$ cat src/rtl/variable_pkg.sv
// Shared game constants, player encodings and the turn/throw state type.
package variable_pkg;

    localparam int unsigned POS_W    = 12;
    localparam int unsigned POWER_W  = 6;
    localparam int unsigned TICK_W   = 20;
    localparam int unsigned FLIGHT_W = 28;
    localparam int unsigned LOCK_W   = 25;

    localparam logic [1:0] NOBODY   = 2'b00;
    localparam logic [1:0] PLAYER_1 = 2'b01;
    localparam logic [1:0] PLAYER_2 = 2'b10;

    localparam int unsigned P1_X_MIN  = 40;
    localparam int unsigned P1_X_MAX  = 140;
    localparam int unsigned P2_X_MIN  = 884;
    localparam int unsigned P2_X_MAX  = 984;
    localparam int unsigned TGT_Y_MIN = 660;

    typedef enum logic [2:0] {
        IDLE,
        AIM,
        CHARGE,
        FLIGHT,
        LANDED
    } throw_state_t;

endpackage

$ cat src/rtl/btn_edge.sv
// Registers the fire button and flags its rising and falling edges.
module btn_edge (
    input  logic clk60MHz,
    input  logic rst,
    input  logic btn,
    output logic press_c,
    output logic release_c
);

    logic btn_q;
    logic btn_prev;

    always_ff @(posedge clk60MHz) begin
        if (rst) begin
            btn_q    <= 1'b0;
            btn_prev <= 1'b0;
        end else begin
            btn_q    <= btn;
            btn_prev <= btn_q;
        end
    end

    assign press_c   = btn_q & ~btn_prev;
    assign release_c = ~btn_q & btn_prev;

endmodule

$ cat src/rtl/throw_ctrl.sv
// Turn and throw sequencer: charges power, times the flight, detects the end and swaps turns.
module throw_ctrl
    import variable_pkg::*;
#(
    parameter int unsigned GROUND_Y     = 768,
    parameter int unsigned SCREEN_W     = 1024,
    parameter int unsigned POWER_TICK   = 600000,
    parameter int unsigned ARM_DELAY    = 4,
    parameter int unsigned MAX_FLIGHT   = 180000000,
    parameter int unsigned SWITCH_DELAY = 30000000
) (
    input  logic               clk60MHz,
    input  logic               rst,
    input  logic               start_game,
    input  logic               fire_btn,
    input  logic [POS_W-1:0]   xpos_prebuff,
    input  logic [POS_W-1:0]   ypos_prebuff,
    output logic [1:0]         current_player,
    output logic [POWER_W-1:0] power,
    output logic               throw_flag,
    output logic               in_throw_flag,
    output logic               end_throw,
    output logic               hit_p1,
    output logic               hit_p2
);

    throw_state_t        state_q, state_nxt;
    logic [TICK_W-1:0]   tick_q, tick_nxt;
    logic [FLIGHT_W-1:0] flight_q, flight_nxt;
    logic [LOCK_W-1:0]   lock_q, lock_nxt;
    logic [1:0]          player_nxt;
    logic [POWER_W-1:0]  power_nxt;
    logic                throw_flag_nxt, in_throw_nxt, end_throw_nxt, hit_p1_nxt, hit_p2_nxt;

    logic               press_c, release_c;
    logic [POS_W-1:0]   tgt_min_c, tgt_max_c;
    logic               armed_c, hit_c, miss_c, timeout_c, end_c, lock_done_c;

    btn_edge u_btn_edge (
        .clk60MHz  (clk60MHz),
        .rst       (rst),
        .btn       (fire_btn),
        .press_c   (press_c),
        .release_c (release_c)
    );

    // The thrower aims at the opponent's box.
    assign tgt_min_c = (current_player == PLAYER_1) ? POS_W'(P2_X_MIN) : POS_W'(P1_X_MIN);
    assign tgt_max_c = (current_player == PLAYER_1) ? POS_W'(P2_X_MAX) : POS_W'(P1_X_MAX);

    assign armed_c     = flight_q >= FLIGHT_W'(ARM_DELAY);
    assign hit_c       = armed_c && (xpos_prebuff >= tgt_min_c) && (xpos_prebuff <= tgt_max_c)
                         && (ypos_prebuff >= POS_W'(TGT_Y_MIN));
    assign miss_c      = armed_c && ((ypos_prebuff >= POS_W'(GROUND_Y))
                         || (xpos_prebuff >= POS_W'(SCREEN_W)));
    assign timeout_c   = flight_q == FLIGHT_W'(MAX_FLIGHT - 1);
    assign end_c       = hit_c || miss_c || timeout_c;
    assign lock_done_c = lock_q == LOCK_W'(SWITCH_DELAY - 1);

    always_ff @(posedge clk60MHz) begin
        if (rst) begin
            state_q        <= IDLE;
            tick_q         <= '0;
            flight_q       <= '0;
            lock_q         <= '0;
            current_player <= NOBODY;
            power          <= '0;
            throw_flag     <= 1'b0;
            in_throw_flag  <= 1'b0;
            end_throw      <= 1'b0;
            hit_p1         <= 1'b0;
            hit_p2         <= 1'b0;
        end else begin
            state_q        <= state_nxt;
            tick_q         <= tick_nxt;
            flight_q       <= flight_nxt;
            lock_q         <= lock_nxt;
            current_player <= player_nxt;
            power          <= power_nxt;
            throw_flag     <= throw_flag_nxt;
            in_throw_flag  <= in_throw_nxt;
            end_throw      <= end_throw_nxt;
            hit_p1         <= hit_p1_nxt;
            hit_p2         <= hit_p2_nxt;
        end
    end

    always_comb begin
        state_nxt = state_q;
        case (state_q)
            IDLE:    if (start_game)  state_nxt = AIM;
            AIM:     if (press_c)     state_nxt = CHARGE;
            CHARGE:  if (release_c)   state_nxt = FLIGHT;
            FLIGHT:  if (end_c)       state_nxt = LANDED;
            LANDED:  if (lock_done_c) state_nxt = AIM;
            default:                  state_nxt = IDLE;
        endcase
    end

    // Next values of the registered outputs and counters; pulses default low.
    always_comb begin
        tick_nxt       = tick_q;
        flight_nxt     = flight_q;
        lock_nxt       = lock_q;
        player_nxt     = current_player;
        power_nxt      = power;
        throw_flag_nxt = 1'b0;
        in_throw_nxt   = in_throw_flag;
        end_throw_nxt  = 1'b0;
        hit_p1_nxt     = 1'b0;
        hit_p2_nxt     = 1'b0;
        case (state_q)
            IDLE: begin
                if (start_game) player_nxt = PLAYER_1;
            end
            AIM: begin
                if (press_c) begin
                    power_nxt = POWER_W'(1);
                    tick_nxt  = '0;
                end
            end
            CHARGE: begin
                if (release_c) begin
                    throw_flag_nxt = 1'b1;
                    in_throw_nxt   = 1'b1;
                    flight_nxt     = '0;
                end else if (tick_q == TICK_W'(POWER_TICK - 1)) begin
                    tick_nxt = '0;
                    if (power != '1) power_nxt = power + POWER_W'(1);
                end else begin
                    tick_nxt = tick_q + TICK_W'(1);
                end
            end
            FLIGHT: begin
                if (end_c) begin
                    end_throw_nxt = 1'b1;
                    in_throw_nxt  = 1'b0;
                    hit_p1_nxt    = hit_c && (current_player == PLAYER_2);
                    hit_p2_nxt    = hit_c && (current_player == PLAYER_1);
                    lock_nxt      = '0;
                end else begin
                    flight_nxt = flight_q + FLIGHT_W'(1);
                end
            end
            LANDED: begin
                if (lock_done_c) begin
                    player_nxt = (current_player == PLAYER_1) ? PLAYER_2 : PLAYER_1;
                end else begin
                    lock_nxt = lock_q + LOCK_W'(1);
                end
            end
            default: ;
        endcase
    end

endmodule

$ cat config.mk
export PLATFORM = asap7
export DESIGN_NAME = throw_ctrl
export DESIGN_NICKNAME = d
export VERILOG_FILES = /design/src/rtl/variable_pkg.sv /design/src/rtl/btn_edge.sv /design/src/rtl/throw_ctrl.sv
export SDC_FILE = /design/constraint.sdc
export NUM_CORES = 1
export LEC_CHECK = 0
export ABC_CLOCK_PERIOD_IN_PS = 1350
export BUFFER_PORTS_ARGS = -buffer_cell BUFx2_ASAP7_75t_R
export CORE_AREA = 1 1 14.9 15.1
export CORNER = TC
export DETAILED_ROUTE_END_ITERATION = 16
export DIE_AREA = 0 0 15.9 16.1
export PLACE_DENSITY_LB_ADDON = 0.3
export SLEW_MARGIN = 20
export SYNTH_ARGS = -nofsm -noshare
export SYNTH_HDL_FRONTEND = slang
export SYNTH_HIERARCHICAL = 1
export SYNTH_MINIMUM_KEEP_SIZE = 0
export SYNTH_SLANG_ARGS = --single-unit
$ cat constraint.sdc
# times in ps, capacitances in fF
create_clock -name clk60MHz -period 1350 [get_ports clk60MHz]
set_input_delay 135 -clock clk60MHz [delete_from_list [all_inputs] [get_ports clk60MHz]]
set_output_delay 135 -clock clk60MHz [all_outputs]
set_load 5 [all_outputs]
==> results of run 1 <==
==> flip-flops by register name, indices dropped and copies added (netlist names), 2 cells and up <==
signal,count
current_player,2
state_q,3
lock_q,25
power,6
flight_q,28
tick_q,20
==> worst register-to-register path, delay by kind of cell (launching register included) <==
family          cells  stage delay, ps
flops               1              78
compound gates      5             284
simple gates        3             113
==> synth_stat cells <==
library cell / count
NOR2x1: 34
AND5x1: 4
OR5x1: 13
OR2x2: 24
AND3x2: 1
AO221x1: 4
AND2x4: 1
AOI221x1: 1
BUFx2: 31
DFFHQNx1: 91
INVx1: 58
AND3x1: 30
AND2x2: 32
AOI21x1: 13
AO211x2: 1
AO21x1: 41
NAND2x1: 32
BUFx6f: 1
OA211x2: 22
OR4x1: 21
INVx2: 1
XOR2x2: 7
AND4x1: 18
BUFx3: 1
XNOR2x2: 4
AOI211x1: 2
OA21x2: 21
AOI22x1: 2
OAI21x1: 43
OAI22x1: 1
AO32x1: 12
OR3x1: 47
OA22x2: 1
==> cell usage in the layout, fill, tap and decap left out, types with 18 or more instances in the layout <==
cell type,instances
OA211x2,22
BUFx2,39
DFFHQNx1,91
OA21x2,21
OR4x1,21
OAI21x1,43
AND3x1,30
AO21x1,41
AND2x2,32
INVx1,58
OR3x1,47
NOR2x1,34
AND4x1,18
NAND2x1,32
OR2x2,24
==> stage by stage <==
stage | hold slack [ps] | setup slack (ps)
after floorplan | 55.3 | 904
after global placement | 57.2 | 851
after detailed placement | 57.7 | 847
after CTS | 55.3 | 866
after global routing | 56.3 | 844
final | 54.2 | 866
==> per-layer routing <==
metal / vias to the layer above / routed length, µm
M1: 2223 / -
M2: 3024 / 592
M3: 230 / 752
M4: 46 / 91
M5: 0 / 52
M6: 0 / 0
M7: - / 0
==> path summary, 6_finish.rpt <==
path	start	to	slack, ps
worst max register to register	lock_q[0]$_SDFFE_PP0P_	lock_q[3]$_SDFFE_PP0P_	866
worst min-delay path	u_btn_edge/btn_q$_SDFF_PP0_	u_btn_edge/btn_prev$_SDFF_PP0_	54
worst min register to register	u_btn_edge/btn_q$_SDFF_PP0_	u_btn_edge/btn_prev$_SDFF_PP0_	54
worst max-delay path	lock_q[0]$_SDFFE_PP0P_	lock_q[3]$_SDFFE_PP0P_	866
==> final cells by class <==
class / instances / area (µm²) / share of cell area, %
clock buffer: 14 / 1.46 / 1.82
clock inverter: 1 / 0.0729 / 0.0911
inverter: 59 / 2.60 / 3.24
multi-input combinational: 432 / 43.6 / 54.4
sequential: 91 / 26.5 / 33.1
tap: 102 / 2.97 / 3.72
timing repair buffer: 39 / 2.86 / 3.57
==> cells by family (layout without fill, tap and decap cells) <==
kind of cell,Yosys count,after routing,share of synthesized area (%)
AND/OR/NAND/NOR,257,257,31.4
AO/OA/AOI/OAI,164,164,24.2
XOR/XNOR,11,11,2.35
buffers and inverters,92,113,6.77
flip-flops,91,91,35.3
==> power by group <==
part | total (W) | switching, W | internal, W
clock network | 0.0000448 | 0.0000264 | 0.0000184
logic | 0.0000308 | 0.0000181 | 0.0000127
registers | 0.0000857 | 0.00000327 | 0.0000824
==> impl_metrics.toml, run 1 <==
[final_layout]
final.fill_count = 944
final_net_count = 660
instances_no_fill = 738
drive_gt1_share_pct = 26.6
area_growth_pct = 6.48
insertedDiodeCount = 0
stdcell_area_um2 = 80.1
utilization_pct = 42.1

[detailed_routing]
num_vias = 5523
routed_wl_um = 1490
ant_nets = 0
drc_errors = 0
drtIter0Drc = 122
drt_pass1_iterations = 4
routed_via_density = 7.48
routedWlPerCell_um = 2.02

[timing]
slew_violations = 0
tightest_slew_ps = 183
max_freq_mhz = 2070
rsz0062_at_grt = "false"
hold_viol_final = 0
fin_tns_setup_ps = 0
fin_crit_sh_pct = 35.8
setup_viol = 0
finClkSkew_ps = 5.08
max-slew-margin-rel_pct = 42.8
finalWorstPathRequiredPeriod_ps = 484

[logic_synthesis]
synth.largest_area_cell = "DFFHQNx1"
synth-seq-cells = 91
synth_top_area_share_pct = 35.3
synth.cell_area_um2 = 75.2
synth_cell_type_count = 33
synthCells = 615
ys_seq_area_share_pct = 35.3
synth_nets = 643
synth.avg_cell_area_um2 = 0.122
ys_top_cells_by_area = "DFFHQNx1 35%, OAI21x1 6.7%, OR3x1 5.5%"
yosys_warnings = 33

[power_and_ir_drop]
p_leak_nw = 73.2
ir_drop_mv = 0.644
powerDensity_nw_per_um2 = 2010
totalPowerFinal_w = 0.000161

[run_status]
status = "finished, final reports clean"

[worst_setup_path]
cp_slowest_cell = "AO21x1"
worstSetupPathType = "reg -> reg"
cp_num_cells = 8
crit_fanout = 22
r2r_cells = 8
end_kind = "register"
cp_num_buf_inv = 0
critPathTopFamily = "compound AO/OA/AOI/OAI gates"
critPathLaunchType = "register"
path_common_cell = "AO21x1"
critPathMaxStageDelay_ps = 86
crit_path_cell_trace = "OR5x1 > OR2x2 > NOR2x1 > AO21x1 > OAI21x1 > AOI21x1 > OA211x2 > AO21x1"
crit_required_ps = 1407
arrival_ps = 541

[cts]
clock_tree.root_cell = "BUFx4"
post-cts-setup-buffer-count = 0
cts.clk_slew.worst_paths_ps = 27
hold_buffers = 0
numCtsBuffers = 9
clk_latency_ps = 67
h-tree-depth = 3
cts_tree = "built"
cts_num_sinks = 91
clockBufferDepth = 2
cts_resized = 0

[floorplanning]
num_io_pins = 41
die_x_um = 15.9
die_h_um = 16.1
core.rowCount = 51
initial_core_util_pct = 39.5
die-area_um2 = 256
core_um2 = 190

[place]
gp_congestion = 0.533
port_buffers = 38
place_inst = 723
dpl.hpwl_um = 1070
postPlaceCellArea_um2 = 78.5

[grt]
grt_max_degree = 43
use_m4_pct = 1.60
grt_use_total_pct = 7.24
grt_pass1_vias = 5300
use_m3_pct = 14.6
grt.overflow.total = 0
top_usage_layer = "M2"
grt_pass1_wl_um = 2450
gr-usage-m2_pct = 16.4

[min_path]
hold_class = "reg -> reg"
min_path_cells = 1

[run]
cap_violations = 0
(Power assumes the default switching activity.)
==> run 2, diff against run 1 <==
--- a/config.mk
+++ b/config.mk
@@ -5,12 +5,13 @@
 export SDC_FILE = /design/constraint.sdc
 export NUM_CORES = 1
 export LEC_CHECK = 0
-export ABC_CLOCK_PERIOD_IN_PS = 1350
+export ABC_AREA = 1
+export ABC_CLOCK_PERIOD_IN_PS = 490
 export BUFFER_PORTS_ARGS = -buffer_cell BUFx2_ASAP7_75t_R
-export CORE_AREA = 1 1 14.9 15.1
+export CORE_AREA = 1 1 16.8 17
 export CORNER = TC
 export DETAILED_ROUTE_END_ITERATION = 16
-export DIE_AREA = 0 0 15.9 16.1
+export DIE_AREA = 0 0 17.8 18
 export PLACE_DENSITY_LB_ADDON = 0.3
 export SLEW_MARGIN = 20
 export SYNTH_ARGS = -nofsm -noshare
==> constraint.sdc (replaced) <==
# times in ps, capacitances in fF
create_clock -name clk60MHz -period 490 [get_ports clk60MHz]
set_input_delay 49 -clock clk60MHz [delete_from_list [all_inputs] [get_ports clk60MHz]]
set_output_delay 49 -clock clk60MHz [all_outputs]
set_load 5 [all_outputs]
==> run 2 against run 1 <==
Effect of this change: global-route usage decreased by 0.81 points; synthesized cell count increased by 39%; register-to-register slack got worse by 760 ps; die area increased by 25%; critical path depth increased by 2; final cell count increased by 37%; cell area increased by 30%; maximum frequency increased by 25%.
==> impl_metrics.toml, run 2 <==
[cts]
cts.clk_slew.worst_paths_ps = 30
cts_num_sinks = 91
clock_tree.root_cell = "BUFx4"
cts_tree = "built"
numCtsBuffers = 9
post-cts-setup-buffer-count = 0
clockBufferDepth = 2
clk_latency_ps = 69
h-tree-depth = 3

[worst_setup_path]
worstSetupPathType = "reg -> reg"
cp_slowest_cell = "DFFHQNx1"
critPathMaxStageDelay_ps = 91
critPathTopFamily = "compound AO/OA/AOI/OAI gates"
crit_required_ps = 542
arrival_ps = 439
critPathLaunchType = "register"
crit_path_cell_trace = "NOR2x2 > AO21x1 > INVx1 > OAI21x1 > NAND3x1 > OAI21x1 > AOI21x1 > BUFx3 > NAND2x1 > AOI21x1"
cp_num_buf_inv = 2
crit_fanout = 26
end_kind = "register"

[logic_synthesis]
synth_commonest_cells = "160 x NAND2x1, 124 x INVx1, 99 x NOR2x1, 97 x AOI21x1, 91 x DFFHQNx1"
synth-seq-cells = 91
synth.avg_cell_area_um2 = 0.114
synth.largest_area_cell = "DFFHQNx1"
ys_top_cells_by_area = "DFFHQNx1 27%, NAND2x1 14%, AOI21x1 12%"
synth_cell_type_count = 32
yosysMostFrequentCell = "NAND2x1"
ys.flop_type = "DFFHQNx1"
synth.cell_area_um2 = 97.6
async_flop_share_pct = 0
synth_top_area_share_pct = 27.2
ys_seq_area_share_pct = 27.2
synthCells = 857
yosys_warnings = 33
synth_nets = 885

[floorplanning]
die_h_um = 18
die_x_um = 17.8
core.rowCount = 58
die-area_um2 = 320
num_io_pins = 41
initial_core_util_pct = 39.5
core_um2 = 247

[detailed_routing]
drtIter0Drc = 51
routed_via_density = 6.47
routed_wl_um = 1650
routedWlPerCell_um = 1.63
m4_length_um = 74
route.top_layer_used = "M5"
drc_errors = 0
drt_pass1_iterations = 2
wl_m3_um = 783
num_vias = 6525
ant_nets = 0
wl_m2_um = 768

[final_layout]
instances_no_fill = 1009
final.fill_count = 1311
layout_commonest_cell = "NAND2x1"
ff_latch_area_um2 = 26.5
largest_register = "flight_q"
drive_gt1_share_pct = 17.9
multi_input_area_um2 = 62.7
area_growth_pct = 6.54
largestRegisters = "flight_q x28, lock_q x25, tick_q x20"
final_net_count = 916
largest_reg_flops = 28
insertedDiodeCount = 0
layout_common_cells = "160 x NAND2x1, 124 x INVx1, 99 x NOR2x1, 97 x AOI21x1, 91 x DFFHQNx1"

[power_and_ir_drop]
ir_drop_mv = 2.09
powerDensity_nw_per_um2 = 5190
p_leak_nw = 89.4
seqPwrFrac_pct = 44.4
switching_share_pct = 40.2
power_switching_w = 0.000217
combPwrFrac_pct = 31.6
intPower_w = 0.000323
p_clk_share_pct = 24.0

[timing]
tightest_slew_ps = 161
max_freq_mhz = 2580
finalWorstPathRequiredPeriod_ps = 387
max-slew-margin-rel_pct = 49.6
hold_viol_final = 0
fin_tns_setup_ps = 0
rsz0062_at_grt = "false"
fin_crit_sh_pct = 79.0
slew_violations = 0
finClkSkew_ps = 6.51
setup_viol = 0

[place]
dpl.hpwl_um = 1200
port_buffers = 38
place_inst = 992
gp_congestion = 0.542

[grt]
grt_pass1_wl_um = 2760
grt.overflow.total = 0
grt_max_degree = 35
grt_use_total_pct = 6.43
grt_pass1_vias = 5977

[run_status]
status = "finished, final reports clean"

[min_path]
hold_class = "in -> reg"

[run]
cap_violations = 0
==> run 2: changes by cell type after synthesis, moves of 21 or more <==
cell,previous run,this run
OA211x2,22,1
NOR2x1,34,99
NAND2x1,32,160
OR3x1,47,13
INVx1,58,124
OR2x2,24,2
AO21x1,41,20
AOI21x1,13,97
NAND3x1,0,21
==> run 2: routing by layer <==
layer | vias to the layer above | global-route usage (%)
M7 | - | 0
M2 | 3541 | 16.1
M3 | 174 | 12.5
M4 | 25 | 1.26
M6 | 0 | 0
M5 | 0 | 1.47
M1 | 2785 | -
==> run 2: final cells by class <==
class,instances,area share [%]
Clock inverter,6,0.757
Tap cell,116,3.25
Inverter,132,5.74
Timing Repair Buffer,47,3.42
Clock buffer,10,0.996
Sequential cell,91,25.5
Multi-Input combinational cell,607,60.3
==> run 2: final timing paths <==
kind / cells past startpoint / start / to / slack (ps)
max reg2reg: 10 / current_player[0]$_SDFFE_PP0P_ / lock_q[14]$_SDFFE_PP0P_ / 103
min: 4 / fire_btn / u_btn_edge/btn_q$_SDFF_PP0_ / 14
max: 10 / current_player[0]$_SDFFE_PP0P_ / lock_q[14]$_SDFFE_PP0P_ / 103
min reg2reg: 1 / tick_q[7]$_SDFFE_PP0P_ / tick_q[7]$_SDFFE_PP0P_ / 60
==> run 2: what timing repair did <==
action,CTS,global route
hold buffers,1,0
gates resized for setup,0,0
hold endpoints to repair,1,0
==> run 2: worst min-delay path, cell delays in order <==
cell    delay, ps
BUFx2          15
BUFx2          17
INVx1           7
NOR2x1          9
==> run 2: power groups by stage <==
stage	clock (W)	combinational (W)	sequential, W
6_report	0.000130	0.000171	0.000240
5_1_grt	0.000139	0.000181	0.000240
4_1_cts	0.000132	0.000172	0.000240
3_5_place_dp	0	0.000172	0.000250
3_3_place_gp	0	0.000172	0.000250
2_1_floorplan	0	0.000155	0.000246
==> run 2: cells by family (layout without fill, tap and decap cells) <==
kind of cell	after synthesis	in the layout	share of synthesized area, %
xor+xnor	22	22	3.62
flops	91	91	27.2
simple gates	405	405	39.5
buf+inv	159	195	8.55
compound gates	180	180	21.1
==> run 2: stage by stage <==
stage | util (%) | area [µm²] | setup WS (ps) | hold WS (ps) | total power [W]
after floorplan | - | 97.6 | 146 | 44.5 | 0.000401
after global placement | 41.3 | 102 | 113 | 60.2 | 0.000421
after detailed placement | 41.3 | 102 | 111 | 60.1 | 0.000422
after CTS | 42.1 | 104 | 107 | 11.7 | 0.000545
after global routing | 42.1 | 104 | 83.8 | 12.1 | 0.000560
final | 42.1 | 104 | 103 | 14.5 | 0.000540
